This run uses the ASAP7 PDK with modified .lib files. The gates' delay, capacitance and power values were changed, so the results differ from those of the original ASAP7. The other PDK files (.lef, .gds, wire RC) are unchanged.

### config.mk
export PLATFORM = asap7
export DESIGN_NAME = fetch_stage_flat
export DESIGN_NICKNAME = d
export VERILOG_FILES = /design/src/rtl/mips_pkg.sv /design/src/rtl/fetch_stage_if.sv /design/src/rtl/fetch_stage_pc_next_sel.sv /design/src/rtl/fetch_stage.sv /design/src/flat_wrapper.sv
export SDC_FILE = /design/constraint.sdc
export NUM_CORES = 1
export LEC_CHECK = 0
export ABC_AREA = 0
export BUFFER_PORTS_ARGS = -buffer_cell BUFx3_ASAP7_75t_R
export CAP_MARGIN = 20
export CORE_AREA = 1.5 1.5 21.7 21.9
export CORNER = TC
export CTS_CLUSTER_SIZE = 25
export DETAILED_ROUTE_END_ITERATION = 7
export DIE_AREA = 0 0 23.2 23.4
export GPL_TIMING_DRIVEN = 0
export MAX_ROUTING_LAYER = M5
export PLACE_DENSITY = 0.57
export SYNTH_ARGS = -nofsm -noshare
export SYNTH_HDL_FRONTEND = slang
export SYNTH_HIERARCHICAL = 1
export SYNTH_MINIMUM_KEEP_SIZE = 0
export SYNTH_SLANG_ARGS = --single-unit
export TC_NLDM_LIB_FILES = /design/modified/asap7sc7p5t_AO_RVT_TT_nldm_211120.lib /design/modified/asap7sc7p5t_INVBUF_RVT_TT_nldm_220122.lib /design/modified/asap7sc7p5t_OA_RVT_TT_nldm_211120.lib /design/modified/asap7sc7p5t_SIMPLE_RVT_TT_nldm_211120.lib /design/modified/asap7sc7p5t_SEQ_RVT_TT_nldm_220123.lib
### constraint.sdc
# times in ps, capacitances in fF
create_clock -name clk -period 1050 [get_ports clk]
set_input_delay 210 -clock clk [delete_from_list [all_inputs] [get_ports clk]]
set_output_delay 210 -clock clk [all_outputs]
set_load 1 [all_outputs]
### src/rtl/mips_pkg.sv
// Shared MIPS core definitions: reset/NOP defaults, opcodes,
// and the IF/ID pipeline bundle.
package mips_pkg;

  localparam logic [31:0] DEF_RESET_PC = 32'h0000_3000;
  localparam logic [31:0] DEF_NOP_WORD = 32'h0000_0000;

  localparam logic [5:0] OP_RTYPE = 6'h00;
  localparam logic [5:0] OP_J     = 6'h02;
  localparam logic [5:0] OP_JAL   = 6'h03;
  localparam logic [5:0] OP_BEQ   = 6'h04;
  localparam logic [5:0] OP_BNE   = 6'h05;

  typedef struct packed {
    logic [31:0] instr;
    logic [31:0] pc4;
    logic        valid;
  } if_id_t;

  function automatic logic [31:0] word_align(
    input logic [31:0] a
  );
    return {a[31:2], 2'b00};
  endfunction

endpackage

### src/rtl/fetch_stage_if.sv
// Fetch-stage bus: ID redirect/stall requests, imem port,
// and the IF/ID register outputs.
interface fetch_stage_if;

  logic        stall;
  logic        br_taken;
  logic [31:0] br_target;
  logic        j;
  logic        jr;
  logic [31:0] jr_target;
  logic [31:0] imem_addr;
  logic [31:0] imem_rdata;
  logic [31:0] id_instr;
  logic [31:0] id_pc4;
  logic        id_valid;
  logic [5:0]  id_op;
  logic [31:0] fetch_cnt;

  modport master (
    input  stall, br_taken, br_target,
    input  j, jr, jr_target, imem_rdata,
    output imem_addr, id_instr, id_pc4,
    output id_valid, id_op, fetch_cnt
  );

  modport slave (
    output stall, br_taken, br_target,
    output j, jr, jr_target, imem_rdata,
    input  imem_addr, id_instr, id_pc4,
    input  id_valid, id_op, fetch_cnt
  );

endinterface

### src/rtl/fetch_stage_pc_next_sel.sv
// Redirect priority mux: jr > j > br_taken, gated by a
// valid IF/ID so a bubble's stale decode never redirects.
module pc_next_sel
  import mips_pkg::*;
(
  input  logic        id_valid,
  input  logic        jr,
  input  logic        j,
  input  logic        br_taken,
  input  logic [31:0] jr_target,
  input  logic [31:0] br_target,
  input  logic [3:0]  pc_hi,
  input  logic [25:0] jidx,
  output logic        redirect,
  output logic [31:0] target
);

  logic [31:0] raw;

  always_comb begin
    raw = '0;
    if (jr)
      raw = jr_target;
    else if (j)
      raw = {pc_hi, jidx, 2'b00};
    else if (br_taken)
      raw = br_target;
  end

  assign redirect = id_valid & (jr | j | br_taken);
  assign target   = word_align(raw);

endmodule

### src/rtl/fetch_stage.sv
// Instruction fetch: PC register, imem address, IF/ID
// register and a count of valid fetches.
module fetch_stage
  import mips_pkg::*;
#(
  parameter logic [31:0] RESET_PC = DEF_RESET_PC,
  parameter logic [31:0] NOP_WORD = DEF_NOP_WORD
) (
  input  logic          clk,
  input  logic          rst,
  fetch_stage_if.master bus
);

  logic [31:0] pc;
  logic [31:0] pc4;
  logic [31:0] cnt;
  if_id_t      if_id;
  logic        redirect;
  logic [31:0] target;

  assign pc4 = pc + 32'd4;

  pc_next_sel u_sel (
    .id_valid  (if_id.valid),
    .jr        (bus.jr),
    .j         (bus.j),
    .br_taken  (bus.br_taken),
    .jr_target (bus.jr_target),
    .br_target (bus.br_target),
    .pc_hi     (if_id.pc4[31:28]),
    .jidx      (if_id.instr[25:0]),
    .redirect  (redirect),
    .target    (target)
  );

  // Redirect wins over stall: the branch is already resolved in ID.
  always_ff @(posedge clk or posedge rst) begin
    if (rst) begin
      pc          <= word_align(RESET_PC);
      if_id.instr <= NOP_WORD;
      if_id.pc4   <= '0;
      if_id.valid <= 1'b0;
      cnt         <= '0;
    end else if (redirect) begin
      pc          <= target;
      if_id.instr <= NOP_WORD;
      if_id.pc4   <= pc4;
      if_id.valid <= 1'b0;
    end else if (!bus.stall) begin
      pc          <= pc4;
      if_id.instr <= bus.imem_rdata;
      if_id.pc4   <= pc4;
      if_id.valid <= 1'b1;
      cnt         <= cnt + 32'd1;
    end
  end

  assign bus.imem_addr = pc;
  assign bus.id_instr  = if_id.instr;
  assign bus.id_pc4    = if_id.pc4;
  assign bus.id_valid  = if_id.valid;
  assign bus.id_op     = if_id.instr[31:26];
  assign bus.fetch_cnt = cnt;

endmodule

### src/flat_wrapper.sv
// flat-port wrapper written by rule: the top's interface ports become plain ports
module fetch_stage_flat import mips_pkg::*;
#(
  parameter logic [31:0] RESET_PC = DEF_RESET_PC,
  parameter logic [31:0] NOP_WORD = DEF_NOP_WORD
)
  (clk, rst, bus_stall, bus_br_taken, bus_br_target, bus_j, bus_jr, bus_jr_target, bus_imem_rdata, bus_imem_addr, bus_id_instr, bus_id_pc4, bus_id_valid, bus_id_op, bus_fetch_cnt);
  fetch_stage_if bus_i ();
  input  logic clk;
  input  logic rst;
  input wire logic [$bits(bus_i.stall)-1:0] bus_stall;
  input wire logic [$bits(bus_i.br_taken)-1:0] bus_br_taken;
  input wire logic [$bits(bus_i.br_target)-1:0] bus_br_target;
  input wire logic [$bits(bus_i.j)-1:0] bus_j;
  input wire logic [$bits(bus_i.jr)-1:0] bus_jr;
  input wire logic [$bits(bus_i.jr_target)-1:0] bus_jr_target;
  input wire logic [$bits(bus_i.imem_rdata)-1:0] bus_imem_rdata;
  output wire logic [$bits(bus_i.imem_addr)-1:0] bus_imem_addr;
  output wire logic [$bits(bus_i.id_instr)-1:0] bus_id_instr;
  output wire logic [$bits(bus_i.id_pc4)-1:0] bus_id_pc4;
  output wire logic [$bits(bus_i.id_valid)-1:0] bus_id_valid;
  output wire logic [$bits(bus_i.id_op)-1:0] bus_id_op;
  output wire logic [$bits(bus_i.fetch_cnt)-1:0] bus_fetch_cnt;
  assign bus_i.stall = bus_stall;
  assign bus_i.br_taken = bus_br_taken;
  assign bus_i.br_target = bus_br_target;
  assign bus_i.j = bus_j;
  assign bus_i.jr = bus_jr;
  assign bus_i.jr_target = bus_jr_target;
  assign bus_i.imem_rdata = bus_imem_rdata;
  assign bus_imem_addr = bus_i.imem_addr;
  assign bus_id_instr = bus_i.id_instr;
  assign bus_id_pc4 = bus_i.id_pc4;
  assign bus_id_valid = bus_i.id_valid;
  assign bus_id_op = bus_i.id_op;
  assign bus_fetch_cnt = bus_i.fetch_cnt;
  fetch_stage #(.RESET_PC(RESET_PC), .NOP_WORD(NOP_WORD)) u_core (.clk(clk), .rst(rst), .bus(bus_i));
endmodule
### asap7_excerpts/config.mk
# Excerpt of asap7/config.mk
# A value set with ?= is a default, which the design's own settings replace.
export DONT_USE_CELLS          = *x1p*_ASAP7* *xp*_ASAP7*
export DONT_USE_CELLS          += SDF* ICG*
export PLACE_DENSITY ?= 0.60
export MIN_ROUTING_LAYER       ?= M2
export MIN_CLK_ROUTING_LAYER   ?= M4
export MAX_ROUTING_LAYER       ?= M7
### asap7_excerpts/tech.lef
# Excerpt of asap7/lef/asap7_tech_1x_201209.lef
LAYER M2
  TYPE ROUTING ;
  DIRECTION HORIZONTAL ;
  WIDTH 0.018 ;
  PITCH 0.045 0.036 ;
END M2
LAYER M3
  TYPE ROUTING ;
  DIRECTION VERTICAL ;
  PITCH 0.036 ;
  WIDTH 0.018 ;
END M3
LAYER M4
  TYPE ROUTING ;
  DIRECTION HORIZONTAL ;
  PITCH 0.048 ;
  WIDTH 0.024 ;
END M4
LAYER M5
  TYPE ROUTING ;
  DIRECTION VERTICAL ;
  PITCH 0.048 ;
  WIDTH 0.024 ;
END M5
LAYER M6
  TYPE ROUTING ;
  DIRECTION HORIZONTAL ;
  PITCH 0.064 ;
  WIDTH 0.032 ;
END M6
LAYER M7
  TYPE ROUTING ;
  DIRECTION VERTICAL ;
  PITCH 0.064 ;
  WIDTH 0.032 ;
  TYPE ROUTING ;
  DIRECTION VERTICAL ;
END M7
# Excerpt of asap7/lef/asap7sc7p5t_28_R_1x_220121a.lef
SITE asap7sc7p5t
  CLASS CORE ;
  SIZE 0.054 BY 0.270 ;
END asap7sc7p5t
### asap7_excerpts/setRC.tcl
# Excerpt of asap7/setRC.tcl
# kohm/um and fF/um, for estimates until the routed wires are extracted.
set_layer_rc -layer M2 -resistance 4.62311E-02 -capacitance 1.84542E-01
set_layer_rc -layer M3 -resistance 3.63251E-02 -capacitance 1.53955E-01
set_layer_rc -layer M4 -resistance 2.03083E-02 -capacitance 1.89434E-01
set_layer_rc -layer M5 -resistance 1.93005E-02 -capacitance 1.71593E-01
set_layer_rc -layer M6 -resistance 1.18619E-02 -capacitance 1.76146E-01
set_layer_rc -layer M7 -resistance 1.25311E-02 -capacitance 1.47030E-01
set_wire_rc -signal -resistance 3.23151E-02 -capacitance 1.73323E-01
set_wire_rc -clock -resistance 5.13971E-02 -capacitance 1.44549E-01
### asap7_excerpts/modified/cells.lib
/* Modified .lib (not the original ASAP7 values) */
/* Excerpt of the modified library that the flow read. It holds, for a selection of cell families,
   the type with the most instances after synthesis (run 1). Some cells of the worst setup path
   after layout (run 1) are included. Delay tables are given for some arcs of that path, cut to the
   rows and columns near its slews and loads. Where several tables fit an arc's edges, the slowest
   sets its delay; tables that set no delay on this path are left out. The other tables are samples,
   cut to their first index points. Units and nominal conditions, the same in each file, are given
   once. Everything else is left out. */
/* /design/modified/asap7sc7p5t_AO_RVT_TT_nldm_211120.lib (modified) */
library (asap7sc7p5t_AO_RVT_TT_nldm_211120) {
  delay_model : table_lookup;
  capacitive_load_unit (1,ff);
  leakage_power_unit : "1pW";
  time_unit : "1ps";
  voltage_unit : "1V";
  input_threshold_pct_fall : 50;
  input_threshold_pct_rise : 50;
  nom_voltage : 0.7;
  output_threshold_pct_fall : 50;
  output_threshold_pct_rise : 50;
  slew_lower_threshold_pct_fall : 10;
  slew_lower_threshold_pct_rise : 10;
  slew_upper_threshold_pct_fall : 90;
  slew_upper_threshold_pct_rise : 90;
  lu_table_template (delay_template_7x7_x1) {
    variable_1 : input_net_transition;
    variable_2 : total_output_net_capacitance;
  }
  power_lut_template (power_template_7x7_x1) {
    variable_1 : input_transition_time;
    variable_2 : total_output_net_capacitance;
  }
  cell (AO21x1_ASAP7_75t_R) {
    area : 0.08748;
    leakage_power () {
      value : 103.133;
    }
    pin (Y) {
      direction : output;
      function : "(A1 * A2) + (B)";
      timing () {
        related_pin : "A1";
        timing_sense : positive_unate;
        timing_type : combinational;
        cell_rise (delay_template_7x7_x1) {
          index_1 ("5, 10");
          index_2 ("0.72, 1.44, 2.88");
          values ( \
            "17.3334, 20.7354, 26.9174", \
            "18.4851, 21.8855, 28.0618" \
          );
        }
      }
      internal_power () {
        related_pin : "B";
        when : "(!A1 * !A2)";
        rise_power (power_template_7x7_x1) {
          index_1 ("5, 10, 20");
          index_2 ("0.72, 1.44, 2.88");
          values ( \
            "0.0818683, 0.0851521, 0.0878405", \
            "0.0784987, 0.081597, 0.0843842", \
            "0.0751972, 0.0778084, 0.0813256" \
          );
        }
      }
    }
    pin (A1) {
      direction : input;
      capacitance : 0.644989;
      rise_capacitance : 0.644989;
      fall_capacitance : 0.635076;
    }
    pin (A2) {
      direction : input;
      capacitance : 0.661223;
      rise_capacitance : 0.661223;
      fall_capacitance : 0.660748;
    }
    pin (B) {
      direction : input;
      capacitance : 0.662055;
      rise_capacitance : 0.654832;
      fall_capacitance : 0.662055;
    }
  }
}
/* /design/modified/asap7sc7p5t_INVBUF_RVT_TT_nldm_220122.lib (modified) */
library (asap7sc7p5t_INVBUF_RVT_TT_nldm_211120) {
  lu_table_template (delay_template_7x7_x1) {
    variable_1 : input_net_transition;
    variable_2 : total_output_net_capacitance;
  }
  cell (BUFx2_ASAP7_75t_R) {
    area : 0.0729;
    leakage_power () {
      value : 113.234;
    }
    pin (Y) {
      direction : output;
      function : "A";
    }
    pin (A) {
      direction : input;
      capacitance : 0.65182;
      rise_capacitance : 0.65182;
      fall_capacitance : 0.651761;
    }
  }
  cell (BUFx3_ASAP7_75t_R) {
    area : 0.08748;
    pin (Y) {
      direction : output;
      function : "A";
      timing () {
        related_pin : "A";
        timing_sense : positive_unate;
        timing_type : combinational;
        cell_fall (delay_template_7x7_x1) {
          index_1 ("5, 10");
          index_2 ("2.88, 5.76, 11.52");
          values ( \
            "24.904, 29.8655, 38.6435", \
            "27.1476, 32.1072, 40.915" \
          );
        }
      }
    }
    pin (A) {
      direction : input;
      capacitance : 0.7681;
      rise_capacitance : 0.7681;
      fall_capacitance : 0.768071;
    }
  }
  cell (BUFx4f_ASAP7_75t_R) {
    area : 0.11664;
    pin (Y) {
      direction : output;
      function : "A";
      timing () {
        related_pin : "A";
        timing_sense : positive_unate;
        timing_type : combinational;
        cell_fall (delay_template_7x7_x1) {
          index_1 ("20, 40");
          index_2 ("2.88, 5.76, 11.52, 23.04");
          values ( \
            "30.2821, 34.2419, 41.116, 53.8466", \
            "38.4756, 42.6138, 49.618, 62.4497" \
          );
        }
      }
    }
    pin (A) {
      direction : input;
      capacitance : 1.22511;
      rise_capacitance : 1.22511;
      fall_capacitance : 1.22457;
    }
  }
  cell (INVx1_ASAP7_75t_R) {
    area : 0.04374;
    leakage_power () {
      value : 43.9966;
    }
    pin (Y) {
      direction : output;
      function : "!A";
      timing () {
        related_pin : "A";
        timing_sense : negative_unate;
        timing_type : combinational;
        cell_rise (delay_template_7x7_x1) {
          index_1 ("5, 10");
          index_2 ("0.72, 1.44");
          values ( \
            "11.8112, 16.8285", \
            "14.8759, 19.8632" \
          );
        }
      }
    }
    pin (A) {
      direction : input;
      capacitance : 0.650924;
      rise_capacitance : 0.650924;
      fall_capacitance : 0.650629;
    }
  }
}
/* /design/modified/asap7sc7p5t_OA_RVT_TT_nldm_211120.lib (modified) */
library (asap7sc7p5t_OA_RVT_TT_nldm_211120) {
  lu_table_template (delay_template_7x7_x1) {
    variable_1 : input_net_transition;
    variable_2 : total_output_net_capacitance;
  }
  cell (OA22x2_ASAP7_75t_R) {
    area : 0.1458;
    leakage_power () {
      value : 143.125;
    }
    pin (Y) {
      direction : output;
      function : "(A1 * B1) + (A1 * B2) + (A2 * B1) + (A2 * B2)";
      timing () {
        related_pin : "A1";
        timing_sense : positive_unate;
        timing_type : combinational;
        cell_rise (delay_template_7x7_x1) {
          index_1 ("5, 10, 20");
          index_2 ("1.44, 2.88, 5.76");
          values ( \
            "37.528, 43.8314, 54.6827", \
            "40.0765, 46.3595, 57.2181", \
            "45.825, 52.0919, 62.9304" \
          );
        }
      }
    }
    pin (A1) {
      direction : input;
      capacitance : 0.662154;
      rise_capacitance : 0.654098;
      fall_capacitance : 0.662154;
    }
    pin (A2) {
      direction : input;
      capacitance : 0.708894;
      rise_capacitance : 0.708894;
      fall_capacitance : 0.708185;
    }
    pin (B1) {
      direction : input;
      capacitance : 0.605184;
      rise_capacitance : 0.605087;
      fall_capacitance : 0.605184;
    }
    pin (B2) {
      direction : input;
      capacitance : 0.671137;
      rise_capacitance : 0.671137;
      fall_capacitance : 0.662912;
    }
  }
}
/* /design/modified/asap7sc7p5t_SIMPLE_RVT_TT_nldm_211120.lib (modified) */
library (asap7sc7p5t_SIMPLE_RVT_TT_nldm_211120) {
  lu_table_template (delay_template_7x7_x1) {
    variable_1 : input_net_transition;
    variable_2 : total_output_net_capacitance;
  }
  power_lut_template (power_template_7x7_x1) {
    variable_1 : input_transition_time;
    variable_2 : total_output_net_capacitance;
  }
  cell (AND2x2_ASAP7_75t_R) {
    area : 0.08748;
    leakage_power () {
      value : 92.8673;
    }
    pin (Y) {
      direction : output;
      function : "(A * B)";
      timing () {
        related_pin : "B";
        timing_sense : positive_unate;
        timing_type : combinational;
        cell_fall (delay_template_7x7_x1) {
          index_1 ("10, 20");
          index_2 ("1.44, 2.88, 5.76");
          values ( \
            "34.7725, 40, 48.8956", \
            "40.9458, 46.1394, 55.0595" \
          );
        }
      }
      internal_power () {
        related_pin : "B";
        rise_power (power_template_7x7_x1) {
          index_1 ("5, 10, 20");
          index_2 ("1.44, 2.88, 5.76");
          values ( \
            "0.183852, 0.192175, 0.200698", \
            "0.180301, 0.188533, 0.197251", \
            "0.173904, 0.178682, 0.186285" \
          );
        }
      }
    }
    pin (A) {
      direction : input;
      capacitance : 0.454326;
      rise_capacitance : 0.454326;
      fall_capacitance : 0.441897;
    }
    pin (B) {
      direction : input;
      capacitance : 0.494743;
      rise_capacitance : 0.494463;
      fall_capacitance : 0.494743;
    }
  }
  cell (NAND2x1_ASAP7_75t_R) {
    area : 0.08748;
    leakage_power () {
      value : 72.076;
    }
    pin (Y) {
      direction : output;
      function : "(!A) + (!B)";
      timing () {
        related_pin : "A";
        timing_sense : negative_unate;
        timing_type : combinational;
        cell_rise (delay_template_7x7_x1) {
          index_1 ("5, 10");
          index_2 ("0.72, 1.44, 2.88");
          values ( \
            "12.3487, 15.8761, 22.7561", \
            "14.3901, 18.0333, 24.8903" \
          );
        }
      }
    }
    pin (A) {
      direction : input;
      capacitance : 1.0595;
      rise_capacitance : 1.0595;
      fall_capacitance : 1.02075;
    }
    pin (B) {
      direction : input;
      capacitance : 1.05965;
      rise_capacitance : 1.05806;
      fall_capacitance : 1.05965;
    }
  }
  cell (NOR2x1_ASAP7_75t_R) {
    area : 0.08748;
    leakage_power () {
      value : 45.9552;
    }
    pin (Y) {
      direction : output;
      function : "(!A * !B)";
      timing () {
        related_pin : "A";
        timing_sense : negative_unate;
        timing_type : combinational;
        cell_rise (delay_template_7x7_x1) {
          index_1 ("5, 10");
          index_2 ("0.72, 1.44, 2.88");
          values ( \
            "8.9263, 11.6247, 16.9406", \
            "10.3724, 13.0921, 18.4357" \
          );
        }
      }
    }
    pin (A) {
      direction : input;
      capacitance : 0.951292;
      rise_capacitance : 0.915556;
      fall_capacitance : 0.951292;
    }
    pin (B) {
      direction : input;
      capacitance : 0.966321;
      rise_capacitance : 0.966321;
      fall_capacitance : 0.963974;
    }
  }
  cell (OR3x1_ASAP7_75t_R) {
    area : 0.08748;
    leakage_power () {
      value : 76.0656;
    }
    pin (Y) {
      direction : output;
      function : "(A) + (B) + (C)";
      timing () {
        related_pin : "A";
        timing_sense : positive_unate;
        timing_type : combinational;
        cell_fall (delay_template_7x7_x1) {
          index_1 ("20, 40");
          index_2 ("0.72, 1.44");
          values ( \
            "51.8978, 58.1751", \
            "61.4742, 67.8933" \
          );
        }
      }
    }
    pin (A) {
      direction : input;
      capacitance : 0.591509;
      rise_capacitance : 0.591509;
      fall_capacitance : 0.589412;
    }
    pin (B) {
      direction : input;
      capacitance : 0.553062;
      rise_capacitance : 0.541743;
      fall_capacitance : 0.553062;
    }
    pin (C) {
      direction : input;
      capacitance : 0.553348;
      rise_capacitance : 0.540973;
      fall_capacitance : 0.553348;
    }
  }
  cell (OR5x1_ASAP7_75t_R) {
    area : 0.11664;
    pin (Y) {
      direction : output;
      function : "(A) + (B) + (C) + (D) + (E)";
      timing () {
        related_pin : "A";
        timing_sense : positive_unate;
        timing_type : combinational;
        cell_fall (delay_template_7x7_x1) {
          index_1 ("20, 40, 80");
          index_2 ("2.88, 5.76");
          values ( \
            "90.0711, 110.843", \
            "99.1786, 120.249", \
            "115.691, 136.8" \
          );
        }
      }
      timing () {
        related_pin : "D";
        timing_sense : positive_unate;
        timing_type : combinational;
        cell_fall (delay_template_7x7_x1) {
          index_1 ("40, 80");
          index_2 ("0.72, 1.44");
          values ( \
            "89.9432, 97.8864", \
            "99.4954, 107.645" \
          );
        }
      }
    }
    pin (A) {
      direction : input;
      capacitance : 0.516661;
      rise_capacitance : 0.516661;
      fall_capacitance : 0.515297;
    }
    pin (B) {
      direction : input;
      capacitance : 0.469667;
      rise_capacitance : 0.458156;
      fall_capacitance : 0.469667;
    }
    pin (C) {
      direction : input;
      capacitance : 0.468006;
      rise_capacitance : 0.456165;
      fall_capacitance : 0.468006;
    }
    pin (D) {
      direction : input;
      capacitance : 0.468636;
      rise_capacitance : 0.457041;
      fall_capacitance : 0.468636;
    }
    pin (E) {
      direction : input;
      capacitance : 0.505944;
      rise_capacitance : 0.493509;
      fall_capacitance : 0.505944;
    }
  }
  cell (TIEHIx1_ASAP7_75t_R) {
    area : 0.04374;
    leakage_power () {
      value : 0.868065;
    }
    pin (H) {
      direction : output;
      function : "1";
    }
  }
  cell (XNOR2x2_ASAP7_75t_R) {
    area : 0.16038;
    leakage_power () {
      value : 132.461;
    }
    pin (Y) {
      direction : output;
      function : "(A * B) + (!A * !B)";
      timing () {
        related_pin : "B";
        timing_sense : negative_unate;
        timing_type : combinational;
        when : "!A";
        cell_rise (delay_template_7x7_x1) {
          index_1 ("10, 20, 40");
          index_2 ("1.44, 2.88");
          values ( \
            "33.9006, 37.6403", \
            "37.3033, 41.0712", \
            "42.9427, 46.7072" \
          );
        }
      }
    }
    pin (A) {
      direction : input;
      capacitance : 1.07965;
      rise_capacitance : 1.07492;
      fall_capacitance : 1.07965;
    }
    pin (B) {
      direction : input;
      capacitance : 1.04379;
      rise_capacitance : 1.04379;
      fall_capacitance : 0.927705;
    }
  }
}
/* /design/modified/asap7sc7p5t_SEQ_RVT_TT_nldm_220123.lib (modified) */
library (asap7sc7p5t_SEQ_RVT_TT_nldm_220123) {
  lu_table_template (delay_template_7x7) {
    variable_1 : input_net_transition;
    variable_2 : total_output_net_capacitance;
  }
  power_lut_template (passive_power_template_7x1) {
    variable_1 : input_transition_time;
  }
  cell (DFFASRHQNx1_ASAP7_75t_R) {
    area : 0.37908;
    leakage_power () {
      value : 144.278;
    }
    pin (QN) {
      direction : output;
      function : "IQN";
      timing () {
        related_pin : "CLK";
        timing_sense : non_unate;
        timing_type : rising_edge;
        cell_rise (delay_template_7x7) {
          index_1 ("5, 10, 20");
          index_2 ("0.72, 1.44");
          values ( \
            "57.9532, 63.814", \
            "59.9021, 65.761", \
            "63.6937, 69.5722" \
          );
        }
      }
    }
    pin (CLK) {
      direction : input;
      capacitance : 0.439754;
      rise_capacitance : 0.439754;
      fall_capacitance : 0.438041;
      internal_power () {
        when : "(!D * !RESETN * !SETN * !QN)";
        rise_power (passive_power_template_7x1) {
          index_1 ("5, 10");
          values ( \
            "0.165549, 0.163747" \
          );
        }
      }
    }
    pin (D) {
      direction : input;
      capacitance : 0.533595;
      rise_capacitance : 0.533595;
      fall_capacitance : 0.530817;
    }
    pin (RESETN) {
      direction : input;
      capacitance : 0.7028;
      rise_capacitance : 0.7028;
      fall_capacitance : 0.700458;
    }
    pin (SETN) {
      direction : input;
      capacitance : 1.02548;
      rise_capacitance : 1.02338;
      fall_capacitance : 1.02548;
    }
    ff (IQN,IQNN) {
      clear : "!SETN";
      clocked_on : "CLK";
      next_state : "!D";
      preset : "!RESETN";
    }
  }
}
(results with the modified .lib)
# Word-level counts from Yosys, hierarchy flattened
# Cells that the tools add are included.
# totals
ramBits	0
mem_bits_ro	0
memories	0
inputBits	102
word_cells	21
latchBits	0
reg_bits	129
# classes
bitwise	5
n_lt_le_gt_ge	0
muxes	7
n_addsub	2
n_shift	0
div	0
eq_ne	1
n_reduce_logical	1
mul	0
# op_table
operator	n
$mux 32	5
$mux 65	2
$add 32x1->32 const B	1
$add 32x3->32 const B	1
$ne 2x1->1 const B	1
$not 1->1	2
$or 1x1->1	2
$reduce_and 2->1	1
$and 1x1->1	1

# Depth between registers and ports, before layout
# Gate-level depths: netlist (run 1).
# logic_depth
ltp_word	5
depth_mapped	10
ltp_nobuf	7

# Modules after synthesis
# Netlist (run 1), hierarchy kept.
# modules_own_cells
mod	cells_each	seq_area_each_um2	n_inst	area_each_um2
fetch_stage	723	48.901	1	101.244
pc_next_sel	112	0.000	1	11.547

# Worst setup path before layout (run 1)
# No wires, ideal clock.
# synth_path
path_kind	input-to-reg
start	input bus_br_taken
end	register u_core.cnt[29] (netlist: u_core/bus.fetch_cnt[29])
t_required_ps	1027.8
t_arrival_ps	795.3
path_buffers	3
path_stages	10
slack_ps	232.6
path_cell_list	BUFx4f -> OR3x1 -> AND2x2 -> OR5x1 -> OR3x1 -> BUFx2 -> OR5x1 -> BUFx2 -> OR5x1 -> XNOR2x2
# synth_via
elab_chain_cells	4
# synth_rtl
element	line_no	rtl
start, declared	flat_wrapper.sv:12	input wire logic [$bits(bus_i.br_taken)-1:0] bus_br_taken;
$or 1x1->1	fetch_stage_pc_next_sel.sv:30	assign redirect = id_valid & (jr | j | br_taken);
$and 1x1->1	fetch_stage_pc_next_sel.sv:30	
via u_core.redirect	fetch_stage.sv:18	logic redirect;
$not 1->1 (no source line)	-	
$reduce_and 2->1 (no source line)	-	
end signal, assigned	fetch_stage.sv:54	cnt <= cnt + 32'd1;
end, declared	fetch_stage.sv:16	logic [31:0] cnt;
# The timed path passes the listed nets, and every way through them passes these cells.
# A chain may end at the register's enable or synchronous reset.

# Worst setup path after layout (run 1)
# Same ends and word-level chain as after synthesis.

# The excerpt's cells in the synthesized netlist (run 1)
# synth_cell_usage
cell	n	area_um2
INVx1	136	5.949
DFFASRHQNx1	129	48.901
AO21x1	118	10.323
AND2x2	101	8.835
BUFx2	54	3.937
XNOR2x2	53	8.500
OR3x1	36	3.149
OA22x2	31	4.520
OR5x1	12	1.400
NOR2x1	6	0.525
NAND2x1	4	0.350
BUFx4f	1	0.117
BUFx3	1	0.087
TIEHIx1	1	0.044
types not in the excerpt (21)	152	16.155
all cells	835	112.791

# Slew, load and delay along the final worst setup path (run 1)
# With extracted wires. A load is pins plus wire; the timer also models wire resistance, so a delay can differ from the table's value at that load.
# layout_path_start
path_kind	input-to-reg
input_arrival_ps	210.0
# layout_path_arcs
cell	arc	edge_in_out	input_wire_delay_ps	input_transition_ps	fanout	load_cap_fF	arc_delay_ps	t_out_ps
BUFx3	A -> Y	fall -> fall	0.1	0.2	4	5.12	26.2	236.2
BUFx4f	A -> Y	fall -> fall	1.2	22.7	10	7.92	37.3	274.7
OR3x1	A -> Y	fall -> fall	0.5	25.5	1	0.59	53.4	328.6
AND2x2	B -> Y	fall -> fall	0.0	19.3	4	4.49	50.2	378.8
OR5x1	A -> Y	fall -> fall	1.4	36.0	5	4.75	110.7	490.8
OR3x1	B -> Y	fall -> fall	0.7	81.8	1	0.78	74.8	566.3
BUFx2	A -> Y	fall -> fall	0.1	24.1	8	7.39	46.8	613.2
OR5x1	B -> Y	fall -> fall	2.0	41.8	1	0.80	85.2	700.3
BUFx2	A -> Y	fall -> fall	0.1	29.6	10	8.08	50.9	751.3
OR5x1	D -> Y	fall -> fall	1.4	44.7	1	1.02	94.3	847.0
XNOR2x2	B -> Y	fall -> rise	0.1	33.1	1	0.73	39.1	886.2
# layout_path_end
t_arrival_ps	886.2
t_required_ps	1147.8
slack_ps	261.6

(results with the modified .lib)
==> impl_metrics.json, run 1 <==
{
  "final-max-slew-violation-count": 0,
  "crit_path_top_delay_cell": "OR5x1",
  "fill_cells": 2075,
  "outcome": "completed",
  "cp.required_ps": 1148,
  "synth_cell_type_count": 35,
  "path_clk_slew_ps": 20,
  "crit_type": "in2reg",
  "path_max_fanout": 10,
  "grt_max_degree": 36,
  "fin_skew_ps": 7.17,
  "post-route-util_pct": 36.5,
  "syn_area_per_cell_um2": 0.135,
  "grt_setup_unrepaired": "false",
  "place_inst": 1350,
  "crit_arrival_ps": 886,
  "vias": 8969,
  "ant_nets": 0,
  "instances_no_fill": 1380,
  "hpwl_um": 2750,
  "max_slew_margin_pct": 51.5,
  "timing.fmax_mhz": 1270,
  "r2r_end": "u_core/bus.fetch_cnt[29]$_DFFE_PP0P_",
  "grt.busiest_layer": "M2",
  "end_kind": "register",
  "yosysSeqAreaShare_pct": 43.4,
  "overflow": 0,
  "grt_pass1_vias": 8291,
  "clk_path_buf_depth": 2,
  "syn_area_um2": 113,
  "finalHoldViolCount": 0,
  "viasPerCell": 6.50,
  "cts_setup_buffers": 0,
  "setup_ws_ps": 262,
  "antenna_cells": 0,
  "cts_hold_buf": 0,
  "ir_worst_vdd_uv": 1290,
  "setup_violations": 0,
  "grt_use_m2_pct": 16.5,
  "cts-resized-gates": 0,
  "drt_iter0_markers": 189,
  "syn_inst": 835,
  "first_pass_iters": 4,
  "timing.final.crit_share_pct": 75.1,
  "start_util_pct": 27.7,
  "startpoint": "bus_br_taken",
  "hold_class": "in2async",
  "grt_pass1_wl_um": 4980,
  "r2r_slack_ps": 369,
  "whs_ps": 91.5,
  "fp-row-count": 75,
  "grt_util_m4_pct": 3.61,
  "insertion_delay_ps": 128,
  "fp.dieW_um": 23.2,
  "p_per_area_nw_per_um2": 3960,
  "cpMostUsedCell": "OR5x1",
  "worst_slew_pin_slew_ps": 155,
  "reg2reg_from": "u_core/bus.id_valid$_DFFE_PP0P_",
  "worstRegToRegCells": 9,
  "cts.sinks": 129,
  "synth_seq_cells": 129,
  "ff_latch_area_um2": 48.9,
  "grt.total_usage_pct": 9.86,
  "cts-htree-levels": 4,
  "io_pins": 237,
  "coreArea_um2": 408,
  "power.leakage_nw": 78.1,
  "finalCriticalPeriod_ps": 788,
  "worst_setup_path_start_kind": "input port",
  "drc": 0,
  "multi_input_area_um2": 53.0,
  "die_area_um2": 543,
  "async_flop_share_pct": 100,
  "nets": 1321,
  "crit_family": "simple AND/OR/NAND/NOR gates",
  "drv_cap": 0,
  "cts_tree": "built",
  "area_growth_pct": 32.1,
  "die_h_um": 23.4,
  "gp_congestion": 0.595,
  "ys_warn_count": 34,
  "crit_path_max_incr_delay_ps": 111,
  "ctsRootBufferMaster": "BUFx4",
  "drive_above_1_share_pct": 44.1,
  "wl_per_cell_um": 2.47,
  "port_buffers": 232,
  "synth_ff_type": "DFFASRHQNx1",
  "crit_chain": "BUFx3 -> BUFx4f -> OR3x1 -> AND2x2 -> OR5x1 -> OR3x1 -> BUFx2 -> OR5x1 -> BUFx2 -> OR5x1 -> XNOR2x2",
  "crit_buf_inv": 4,
  "use_m3_pct": 14.4,
  "preCtsSetupSlack_ps": 140,
  "numCtsBuffers": 17,
  "wirelength_um": 3410
}
==> Yosys cell counts, types with 2 or more instances <==
library cell  count  area [um2]
NOR3x1            2       0.321
OR3x1            36        3.15
INVx1           136        5.95
DFFASRHQNx1     129        48.9
AO21x1          118        10.3
AND3x1           63        5.51
AND2x2          101        8.84
OR2x2            10       0.875
OA21x2            8       0.816
OR4x1            19        1.94
XNOR2x2          53        8.50
AO31x2            6        1.40
NOR2x1            6       0.525
BUFx6f            3       0.437
OA22x2           31        4.52
OR5x1            12        1.40
XOR2x2            2       0.321
BUFx5             2       0.233
OAI21x1          19        2.22
NAND2x1           4       0.350
AND4x1            5       0.510
BUFx2            54        3.94
AO221x1           2       0.292
OA211x2           3       0.350
==> report_power, final <==
part | leakage, nW | switching, W | internal, W
Sequential | 11.0 | 0.0000435 | 0.000124
Clock | 5.25 | 0.0000586 | 0.0000566
Combinational | 61.8 | 0.000160 | 0.000148
==> worst reg2reg max path: stages, from the launching register on <==
cell and delay (ps):
DFFASRHQNx1 64, INVx1 28, AND2x2 61, OR5x1 112, OR3x1 75, BUFx2 47
OR5x1 87, BUFx2 51, OR5x1 96, XNOR2x2 39
==> area by class of cell <==
cell class	instances	area share (%)
Buffer	61	3.23
Clock buffer	23	2.73
Clock inverter	7	0.274
Inverter	137	4.07
Multi-Input combinational cell	506	35.5
Sequential cell	129	32.8
Tap cell	150	2.94
Tie cell	131	3.85
Timing Repair Buffer	236	14.6
==> through the flow <==
| step | instance area [um2] | power (W) | setup TNS (ps) |
|---|---|---|---|
| after global placement | 143 | 0.000480 | -621 |
| after CTS | 149 | 0.000598 | 0 |
| after global routing | 149 | 0.000622 | 0 |
| after detailed placement | 145 | 0.000482 | 0 |
| final | 149 | 0.000590 | 0 |
| after floorplan | 118 | 0.000369 | 0 |
==> layer usage <==
layer | wire length (um) | part of all wire (%)
M7 | 0 | 0
M6 | 0 | 0
M5 | 170 | 5.0
M4 | 345 | 10
M3 | 1550 | 46
M2 | 1340 | 39
==> flip-flops by register name, summed over array words and instances, names as in the netlist <==
| register | count |
|---|---|
| u_core/bus.fetch_cnt | 32 |
| u_core/bus.id_valid | 1 |
| u_core/bus.imem_addr | 32 |
| u_core/bus.id_pc4 | 32 |
| u_core/bus.id_instr | 32 |
==> cells in the final DEF, fill, tap and decap left out, types with 5 or more instances in the layout <==
| master | synthesis | routed |
|---|---|---|
| AND2x2 | 101 | 101 |
| AND3x1 | 63 | 63 |
| AND4x1 | 5 | 5 |
| AO21x1 | 118 | 118 |
| AO31x2 | 6 | 6 |
| BUFx10 | 0 | 16 |
| BUFx2 | 54 | 54 |
| BUFx3 | 1 | 233 |
| BUFx5 | 2 | 8 |
| DFFASRHQNx1 | 129 | 129 |
| INVx1 | 136 | 137 |
| NOR2x1 | 6 | 6 |
| OA21x2 | 8 | 8 |
| OA22x2 | 31 | 31 |
| OAI21x1 | 19 | 19 |
| OR2x2 | 10 | 10 |
| OR3x1 | 36 | 36 |
| OR4x1 | 19 | 19 |
| OR5x1 | 12 | 12 |
| TIEHIx1 | 1 | 129 |
| XNOR2x2 | 53 | 53 |
==> kinds of logic (layout without fill, tap and decap cells) <==
group	count (synthesis)	after routing	share of synthesized area [%]
simple gates	261	261	21.1
buf+inv	198	464	9.60
compound gates	190	190	18.1
flops	129	129	43.4
xor+xnor	55	55	7.82
other cells	2	131	0.0776
==> worst max path at each step <==
stage	end	slack (ps)	cells past startpoint
4_1_cts	u_core/bus.fetch_cnt[29]$_DFFE_PP0P_	267	11
3_5_place_dp	u_core/bus.fetch_cnt[29]$_DFFE_PP0P_	140	11
6_report	u_core/bus.fetch_cnt[29]$_DFFE_PP0P_	262	11
2_1_floorplan	u_core/bus.imem_addr[12]$_DFFE_PP1P_	15	1
5_1_grt	u_core/bus.fetch_cnt[29]$_DFFE_PP0P_	251	11
3_3_place_gp	u_core/bus.imem_addr[13]$_DFFE_PP1P_	-311	2
No activity file was read; power rests on OpenSTA's default activity.
==> inputs of run 2 (changes only) <==
--- a/config.mk
+++ b/config.mk
@@ -5,17 +5,17 @@
 export SDC_FILE = /design/constraint.sdc
 export NUM_CORES = 1
 export LEC_CHECK = 0
-export ABC_AREA = 0
+export ABC_AREA = 1
 export BUFFER_PORTS_ARGS = -buffer_cell BUFx3_ASAP7_75t_R
 export CAP_MARGIN = 20
-export CORE_AREA = 1.5 1.5 21.7 21.9
+export CORE_AREA = 1.5 1.5 22.6 22.8
 export CORNER = TC
 export CTS_CLUSTER_SIZE = 25
 export DETAILED_ROUTE_END_ITERATION = 7
-export DIE_AREA = 0 0 23.2 23.4
+export DIE_AREA = 0 0 24.1 24.3
 export GPL_TIMING_DRIVEN = 0
 export MAX_ROUTING_LAYER = M5
-export PLACE_DENSITY = 0.57
+export PLACE_DENSITY = 0.55
 export SYNTH_ARGS = -nofsm -noshare
 export SYNTH_HDL_FRONTEND = slang
 export SYNTH_HIERARCHICAL = 1
==> constraint.sdc (replaced) <==
# times in ps, capacitances in fF
create_clock -name clk -period 730 [get_ports clk]
set_input_delay 146 -clock clk [delete_from_list [all_inputs] [get_ports clk]]
set_output_delay 146 -clock clk [all_outputs]
set_load 1 [all_outputs]
(results with the modified .lib)
==> run 2 against run 1 <==
Compared with the run above:
- synthesized cell count grew 13%
- largest cell class unchanged
- hold slack lost 49 ps
- combinational power grew 58%
- cell area grew 6.7%
- sequential share of layout area shrank 2.0 points
- clock power grew 44%
- die area grew 7.9%
- total power grew 49%
- highest routed layer unchanged
- area after synthesis grew 9.2%
- global-route usage shrank 0.090 points
- cell count grew 7.9%
- sequential power grew 36%
==> impl_metrics.json, run 2 <==
{
  "start_util_pct": 27.8,
  "numCtsBuffers": 17,
  "yosysMostFrequentCell": "NOR2x1",
  "grt_max_degree": 50,
  "max_slew_margin_pct": 59.7,
  "synth.largest_area_cell": "DFFASRHQNx1",
  "final-max-slew-violation-count": 0,
  "syn_inst": 940,
  "grt.total_usage_pct": 9.77,
  "synth_top_cell_area_share_pct": 39.7,
  "post-route-util_pct": 35.8,
  "outcome": "completed",
  "grt_pass1_wl_um": 5260,
  "end_kind": "primary output",
  "m3_length_um": 1620,
  "port_buffers": 231,
  "drive_above_1_share_pct": 32.0,
  "async_flop_share_pct": 100,
  "cts.sinks": 129,
  "gp_congestion": 0.617,
  "preCtsSetupSlack_ps": 158,
  "reg2reg_from": "u_core/bus.id_valid$_DFFE_PP0P_",
  "place_inst": 1458,
  "insertion_delay_ps": 127,
  "path_clk_slew_ps": 21,
  "worst_setup_path_start_kind": "register",
  "vias": 9122,
  "ir_worst_vdd_uv": 1510,
  "crit_type": "reg2out",
  "timing.final.crit_share_pct": 63.8,
  "cts-resized-gates": 0,
  "crit_path_max_incr_delay_ps": 97,
  "cts_tree": "built",
  "layout_common_cells": "BUFx3 (240), NOR2x1 (211), INVx1 (150), DFFASRHQNx1 (129), TIEHIx1 (129)",
  "placedInstanceArea_um2": 155,
  "synthTopCellsByCount": "NOR2x1 (211), INVx1 (148), DFFASRHQNx1 (129)",
  "crit_arrival_ps": 320,
  "cts_hold_buf": 0,
  "hpwl_um": 3010,
  "p_comb_share_pct": 55.3,
  "p_per_area_nw_per_um2": 5530,
  "drt_iter0_markers": 89,
  "finalHoldViolCount": 0,
  "stdcell_area_um2": 159,
  "cp.required_ps": 584,
  "min_from": "bus_imem_rdata[29]",
  "switching_power_w": 0.000437,
  "syn_area_um2": 123,
  "wl_per_cell_um": 2.44,
  "hold_class": "in2reg",
  "ctsRootBufferMaster": "BUFx4",
  "synth.area.top_cells": "DFFASRHQNx1 (40%), NOR2x1 (15%), NAND2x1 (5.8%)",
  "cts_setup_buffers": 0,
  "setup_violations": 0,
  "ant_nets": 0,
  "cts-htree-levels": 4,
  "drc": 0,
  "p_clk_share_pct": 18.9,
  "yosysSeqAreaShare_pct": 39.7,
  "grt_setup_unrepaired": "false",
  "fp-row-count": 78,
  "crit_chain": "INVx1 -> BUFx3",
  "io_pins": 237,
  "sw_frac_of_total_pct": 49.7,
  "die_area_um2": 586,
  "power.leakage_nw": 82.0,
  "timing.fmax_mhz": 2150,
  "syn_area_per_cell_um2": 0.131,
  "clk_path_buf_depth": 2,
  "startpoint": "u_core/bus.imem_addr[10]$_DFFE_PP0P_",
  "synth_cell_type_count": 34,
  "cellInternalPower_w": 0.000442,
  "synth_seq_cells": 129,
  "synth_ff_type": "DFFASRHQNx1",
  "viasPerCell": 6.13,
  "fp.dieW_um": 24.1,
  "final_common_cell": "BUFx3",
  "area_growth_pct": 29.0,
  "instances_no_fill": 1489,
  "fin_skew_ps": 7.14,
  "worst_slew_pin_slew_ps": 129,
  "setup_ws_ps": 264,
  "drv_cap": 0,
  "ys_warn_count": 34,
  "crit_path_top_delay_cell": "DFFASRHQNx1",
  "grt_pass1_vias": 8662,
  "antenna_cells": 0,
  "power_frac_seq_pct": 25.8,
  "die_h_um": 24.3,
  "drt-m2-wl_um": 1450,
  "overflow": 0,
  "first_pass_iters": 4,
  "finalCriticalPeriod_ps": 466,
  "coreArea_um2": 444,
  "nets": 1423,
  "wirelength_um": 3630,
  "dr_wl_m4_um": 266,
  "path_max_fanout": 5
}
[run 2: cell families (layout without fill, tap and decap cells)]
| group | after synthesis | count (layout) | share of synthesized area [%] |
|---|---|---|---|
| compound gates | 178 | 178 | 16.7 |
| xor+xnor | 40 | 40 | 5.22 |
| buf+inv | 233 | 497 | 11.1 |
| flops | 129 | 129 | 39.7 |
| other cells | 2 | 131 | 0.0710 |
| simple gates | 358 | 358 | 27.2 |
[run 2: path summary, 6_finish.rpt]
kind,endpoint,slack [ps],cells after the start
worst max-delay path,bus_imem_addr[10],264,2
worst min-delay path,u_core/bus.id_instr[29]$_DFFE_PP0P_,42,3
worst max register to register,u_core/bus.id_pc4[12]$_DFFE_PP0P_,278,9
worst min register to register,u_core/bus.id_pc4[24]$_DFFE_PP0P_,66,1
max in group asynchronous,u_core/bus.fetch_cnt[9]$_DFFE_PP0P_,475,4
min in group asynchronous,u_core/bus.id_pc4[16]$_DFFE_PP0P_,47,2
[run 2: power groups by stage]
| stage | combinational, W | clock (W) | sequential, W |
|---|---|---|---|
| floorplan | 0.000331 | 0 | 0.000224 |
| global placement | 0.000489 | 0 | 0.000231 |
| detailed placement | 0.000493 | 0 | 0.000231 |
| CTS | 0.000495 | 0.000170 | 0.000228 |
| global route | 0.000518 | 0.000178 | 0.000232 |
| finish | 0.000486 | 0.000166 | 0.000227 |
[run 2: final cells by class]
type | count | area [um2]
Clock buffer | 19 | 3.60
Inverter | 182 | 8.59
Clock inverter | 12 | 0.816
Tie cell | 131 | 5.73
Buffer | 51 | 5.15
Multi-Input combinational cell | 576 | 60.5
Timing Repair Buffer | 233 | 21.1
Tap cell | 156 | 4.55
Sequential cell | 129 | 48.9
Fill cell | 2351 | 285
[run 2: critical path, delay by kind of cell (launching register included)]
| kind | cells | cell delay, ps |
|---|---|---|
| buffers and inverters | 2 | 97 |
| DFF | 1 | 97 |
[run 2: per-stage QoR]
step	power (W)	hold slack (ps)	setup TNS, ps
3_3_place_gp	0.000720	66.5	-20.0
3_5_place_dp	0.000724	67.3	0
2_1_floorplan	0.000555	64.2	0
6_report	0.000879	42.4	0
4_1_cts	0.000892	34.0	0
5_1_grt	0.000928	30.6	0
[run 2: metal layers]
layer	vias to the layer above	GRT usage, %	share of wire [%]
M4	185	2.61	7.3
M3	484	14.0	45
M5	0	3.85	8.0
M1	3512	-	-
M6	0	-	0
M7	-	-	0
M2	4941	16.6	40
==> inputs of run 3 (changes only) <==
--- a/config.mk
+++ b/config.mk
@@ -5,17 +5,17 @@
 export SDC_FILE = /design/constraint.sdc
 export NUM_CORES = 1
 export LEC_CHECK = 0
-export ABC_AREA = 1
+export ABC_AREA = 0
 export BUFFER_PORTS_ARGS = -buffer_cell BUFx3_ASAP7_75t_R
 export CAP_MARGIN = 20
-export CORE_AREA = 1.5 1.5 22.6 22.8
+export CORE_AREA = 1.5 1.5 21.7 21.9
 export CORNER = TC
 export CTS_CLUSTER_SIZE = 25
 export DETAILED_ROUTE_END_ITERATION = 7
-export DIE_AREA = 0 0 24.1 24.3
+export DIE_AREA = 0 0 23.2 23.4
 export GPL_TIMING_DRIVEN = 0
 export MAX_ROUTING_LAYER = M5
-export PLACE_DENSITY = 0.55
+export PLACE_DENSITY = 0.57
 export SYNTH_ARGS = -nofsm -noshare
 export SYNTH_HDL_FRONTEND = slang
 export SYNTH_HIERARCHICAL = 1
==> constraint.sdc (replaced) <==
# times in ps, capacitances in fF
create_clock -name clk -period 417 [get_ports clk]
set_input_delay 83.4 -clock clk [delete_from_list [all_inputs] [get_ports clk]]
set_output_delay 83.4 -clock clk [all_outputs]
set_load 1 [all_outputs]
(results with the modified .lib)
==> run 3 against run 2 <==
Compared with the run above:
- setup slack got worse by 420 ps
- critical endpoint is now u_core/bus.fetch_cnt[29]$_DFFE_PP0P_
- clock skew rose by 0.60 ps
- the run now ends with setup timing unresolved
- via count rose by 2.9%
- highest routed layer unchanged
==> impl_metrics.json, run 3 (synthesis gave the netlist of run 1 again) <==
{
  "switching_power_w": 0.000688,
  "preCtsSetupSlack_ps": -348,
  "cts-htree-levels": 4,
  "hpwl_um": 2780,
  "io_pins": 237,
  "wl_per_cell_um": 2.43,
  "power_frac_seq_pct": 27.0,
  "multi_input_area_um2": 53.5,
  "worst_slew_pin_slew_ps": 160,
  "p_per_area_nw_per_um2": 9760,
  "sw_frac_of_total_pct": 44.9,
  "end_kind": "register",
  "final_common_cell": "BUFx3",
  "crit_type": "reg2reg",
  "grt_util_m4_pct": 3.80,
  "start_util_pct": 27.7,
  "wirelength_um": 3550,
  "cellInternalPower_w": 0.000844,
  "die_h_um": 23.4,
  "failed_checks": "setup timing",
  "finalHoldViolCount": 0,
  "drt_iter0_markers": 164,
  "fp.dieW_um": 23.2,
  "place_inst": 1349,
  "cts_tree": "built",
  "grt.busiest_layer": "M2",
  "antenna_cells": 0,
  "grt_max_degree": 38,
  "vias": 9386,
  "ant_nets": 0,
  "viasPerCell": 6.43,
  "ctsRootBufferMaster": "BUFx4",
  "cp.required_ps": 522,
  "use_m3_pct": 15.3,
  "die_area_um2": 543,
  "overflow": 0,
  "fin_skew_ps": 7.75,
  "drive_above_1_share_pct": 48.7,
  "path_max_fanout": 5,
  "grt_pass1_wl_um": 5170,
  "setup_ws_ps": -157,
  "area_growth_pct": 39.2,
  "layout_common_cells": "BUFx3 (271), DFFASRHQNx1 (129), TIEHIx1 (129), INVx1 (127), AO21x1 (118)",
  "path_clk_slew_ps": 22,
  "hold_class": "in2reg",
  "grt_setup_unrepaired": "true",
  "first_pass_iters": 4,
  "post-route-util_pct": 38.5,
  "grt_use_m2_pct": 16.6,
  "fp-row-count": 75,
  "p_clk_share_pct": 19.3,
  "whs_ps": 17.3,
  "nets": 1399,
  "setup_violations": 108,
  "timing.final.crit_share_pct": 138,
  "grt_pass1_vias": 8637,
  "instances_no_fill": 1459,
  "gp_congestion": 0.599,
  "ir_worst_vdd_uv": 3080,
  "finalCriticalPeriod_ps": 574,
  "fill_cells": 2083,
  "startpoint": "u_core/bus.id_valid$_DFFE_PP0P_",
  "drc": 0,
  "grt.total_usage_pct": 10.2,
  "reg2reg_from": "u_core/bus.id_valid$_DFFE_PP0P_",
  "worst_setup_path_start_kind": "register",
  "insertion_delay_ps": 128,
  "timing.fmax_mhz": 1740,
  "cts.sinks": 129,
  "outcome": "finished, violations left",
  "r2r_slack_ps": -157,
  "max_slew_margin_pct": 49.9,
  "ff_latch_area_um2": 48.9,
  "p_comb_share_pct": 53.8,
  "clk_path_buf_depth": 2,
  "port_buffers": 232,
  "power.leakage_nw": 89.9,
  "coreArea_um2": 408,
  "min_from": "bus_jr_target[8]",
  "crit_arrival_ps": 679,
  "drv_cap": 0,
  "final-max-slew-violation-count": 0,
  "numCtsBuffers": 17
}
run 3: cell types whose count changed in the layout (fill, tap and decap cells not counted), moves of 37 or more:
cell     delta
AND2x2     +91
XNOR2x2    +53
AO21x1     +37
BUFx2      +58
AND3x1     +39
XOR2x2     -37
NOR2x1    -205
NAND2x1    -78
run 3: critical path, stage by stage, from the launching register on:
cell and delay (ps):
DFFASRHQNx1 69, INVx2 20, AND2x4 42, OR5x1 85
OR3x1 77, OR5x1 89, BUFx3 43, OR5x1 84
XNOR2x2 39
run 3: timing repair:
item / in CTS / in global routing
gates cloned: 1 / 0
setup endpoints to repair: 122 / 129
pin swaps: 36 / 32
hold buffers: 31 / 3
gates resized for setup: 27 / 12
endpoints found under the hold margin: 52 / 3
setup buffers: 38 / 12
run 3: final timing paths:
path / endpoint / depth (start not counted)
min reg2reg: u_core/bus.id_pc4[6]$_DFFE_PP0P_ / 2
max in group asynchronous: u_core/bus.imem_addr[13]$_DFFE_PP1P_ / 6
max reg2reg: u_core/bus.fetch_cnt[29]$_DFFE_PP0P_ / 8
min: u_core/bus.imem_addr[8]$_DFFE_PP0P_ / 3
max: u_core/bus.fetch_cnt[29]$_DFFE_PP0P_ / 8
min in group asynchronous: u_core/bus.fetch_cnt[16]$_DFFE_PP0P_ / 4
run 3: power groups by stage:
stage,Clock (W),Sequential [W],Combinational [W]
floorplan,0,0.000412,0.000516
global placement,0,0.000426,0.000783
detailed placement,0,0.000427,0.000790
CTS,0.000301,0.000415,0.000825
global route,0.000313,0.000421,0.000878
finish,0.000295,0.000413,0.000823
run 3: layout make-up:
class | count | area share (%)
tap | 150 | 2.79
inverter | 137 | 3.97
timing repair buffer | 316 | 18.3
clock inverter | 10 | 0.455
buffer | 59 | 3.15
clock buffer | 21 | 2.44
multi-input combinational | 506 | 34.1
tie | 131 | 3.65
sequential | 129 | 31.2
run 3: stage by stage:
step	setup TNS (ps)	power, W	cell area, um2
finish	-7252	0.00153	157
global route	-8774	0.00161	157
detailed placement	-20026	0.00122	145
floorplan	-8782	0.000928	119
global placement	-19893	0.00121	144
CTS	-8000	0.00154	156
run 3: metal layers:
metal,part of all wire [%],wire [um]
M7,0,0
M4,11,375
M5,4.8,169
M3,47,1670
M6,0,0
M2,38,1330
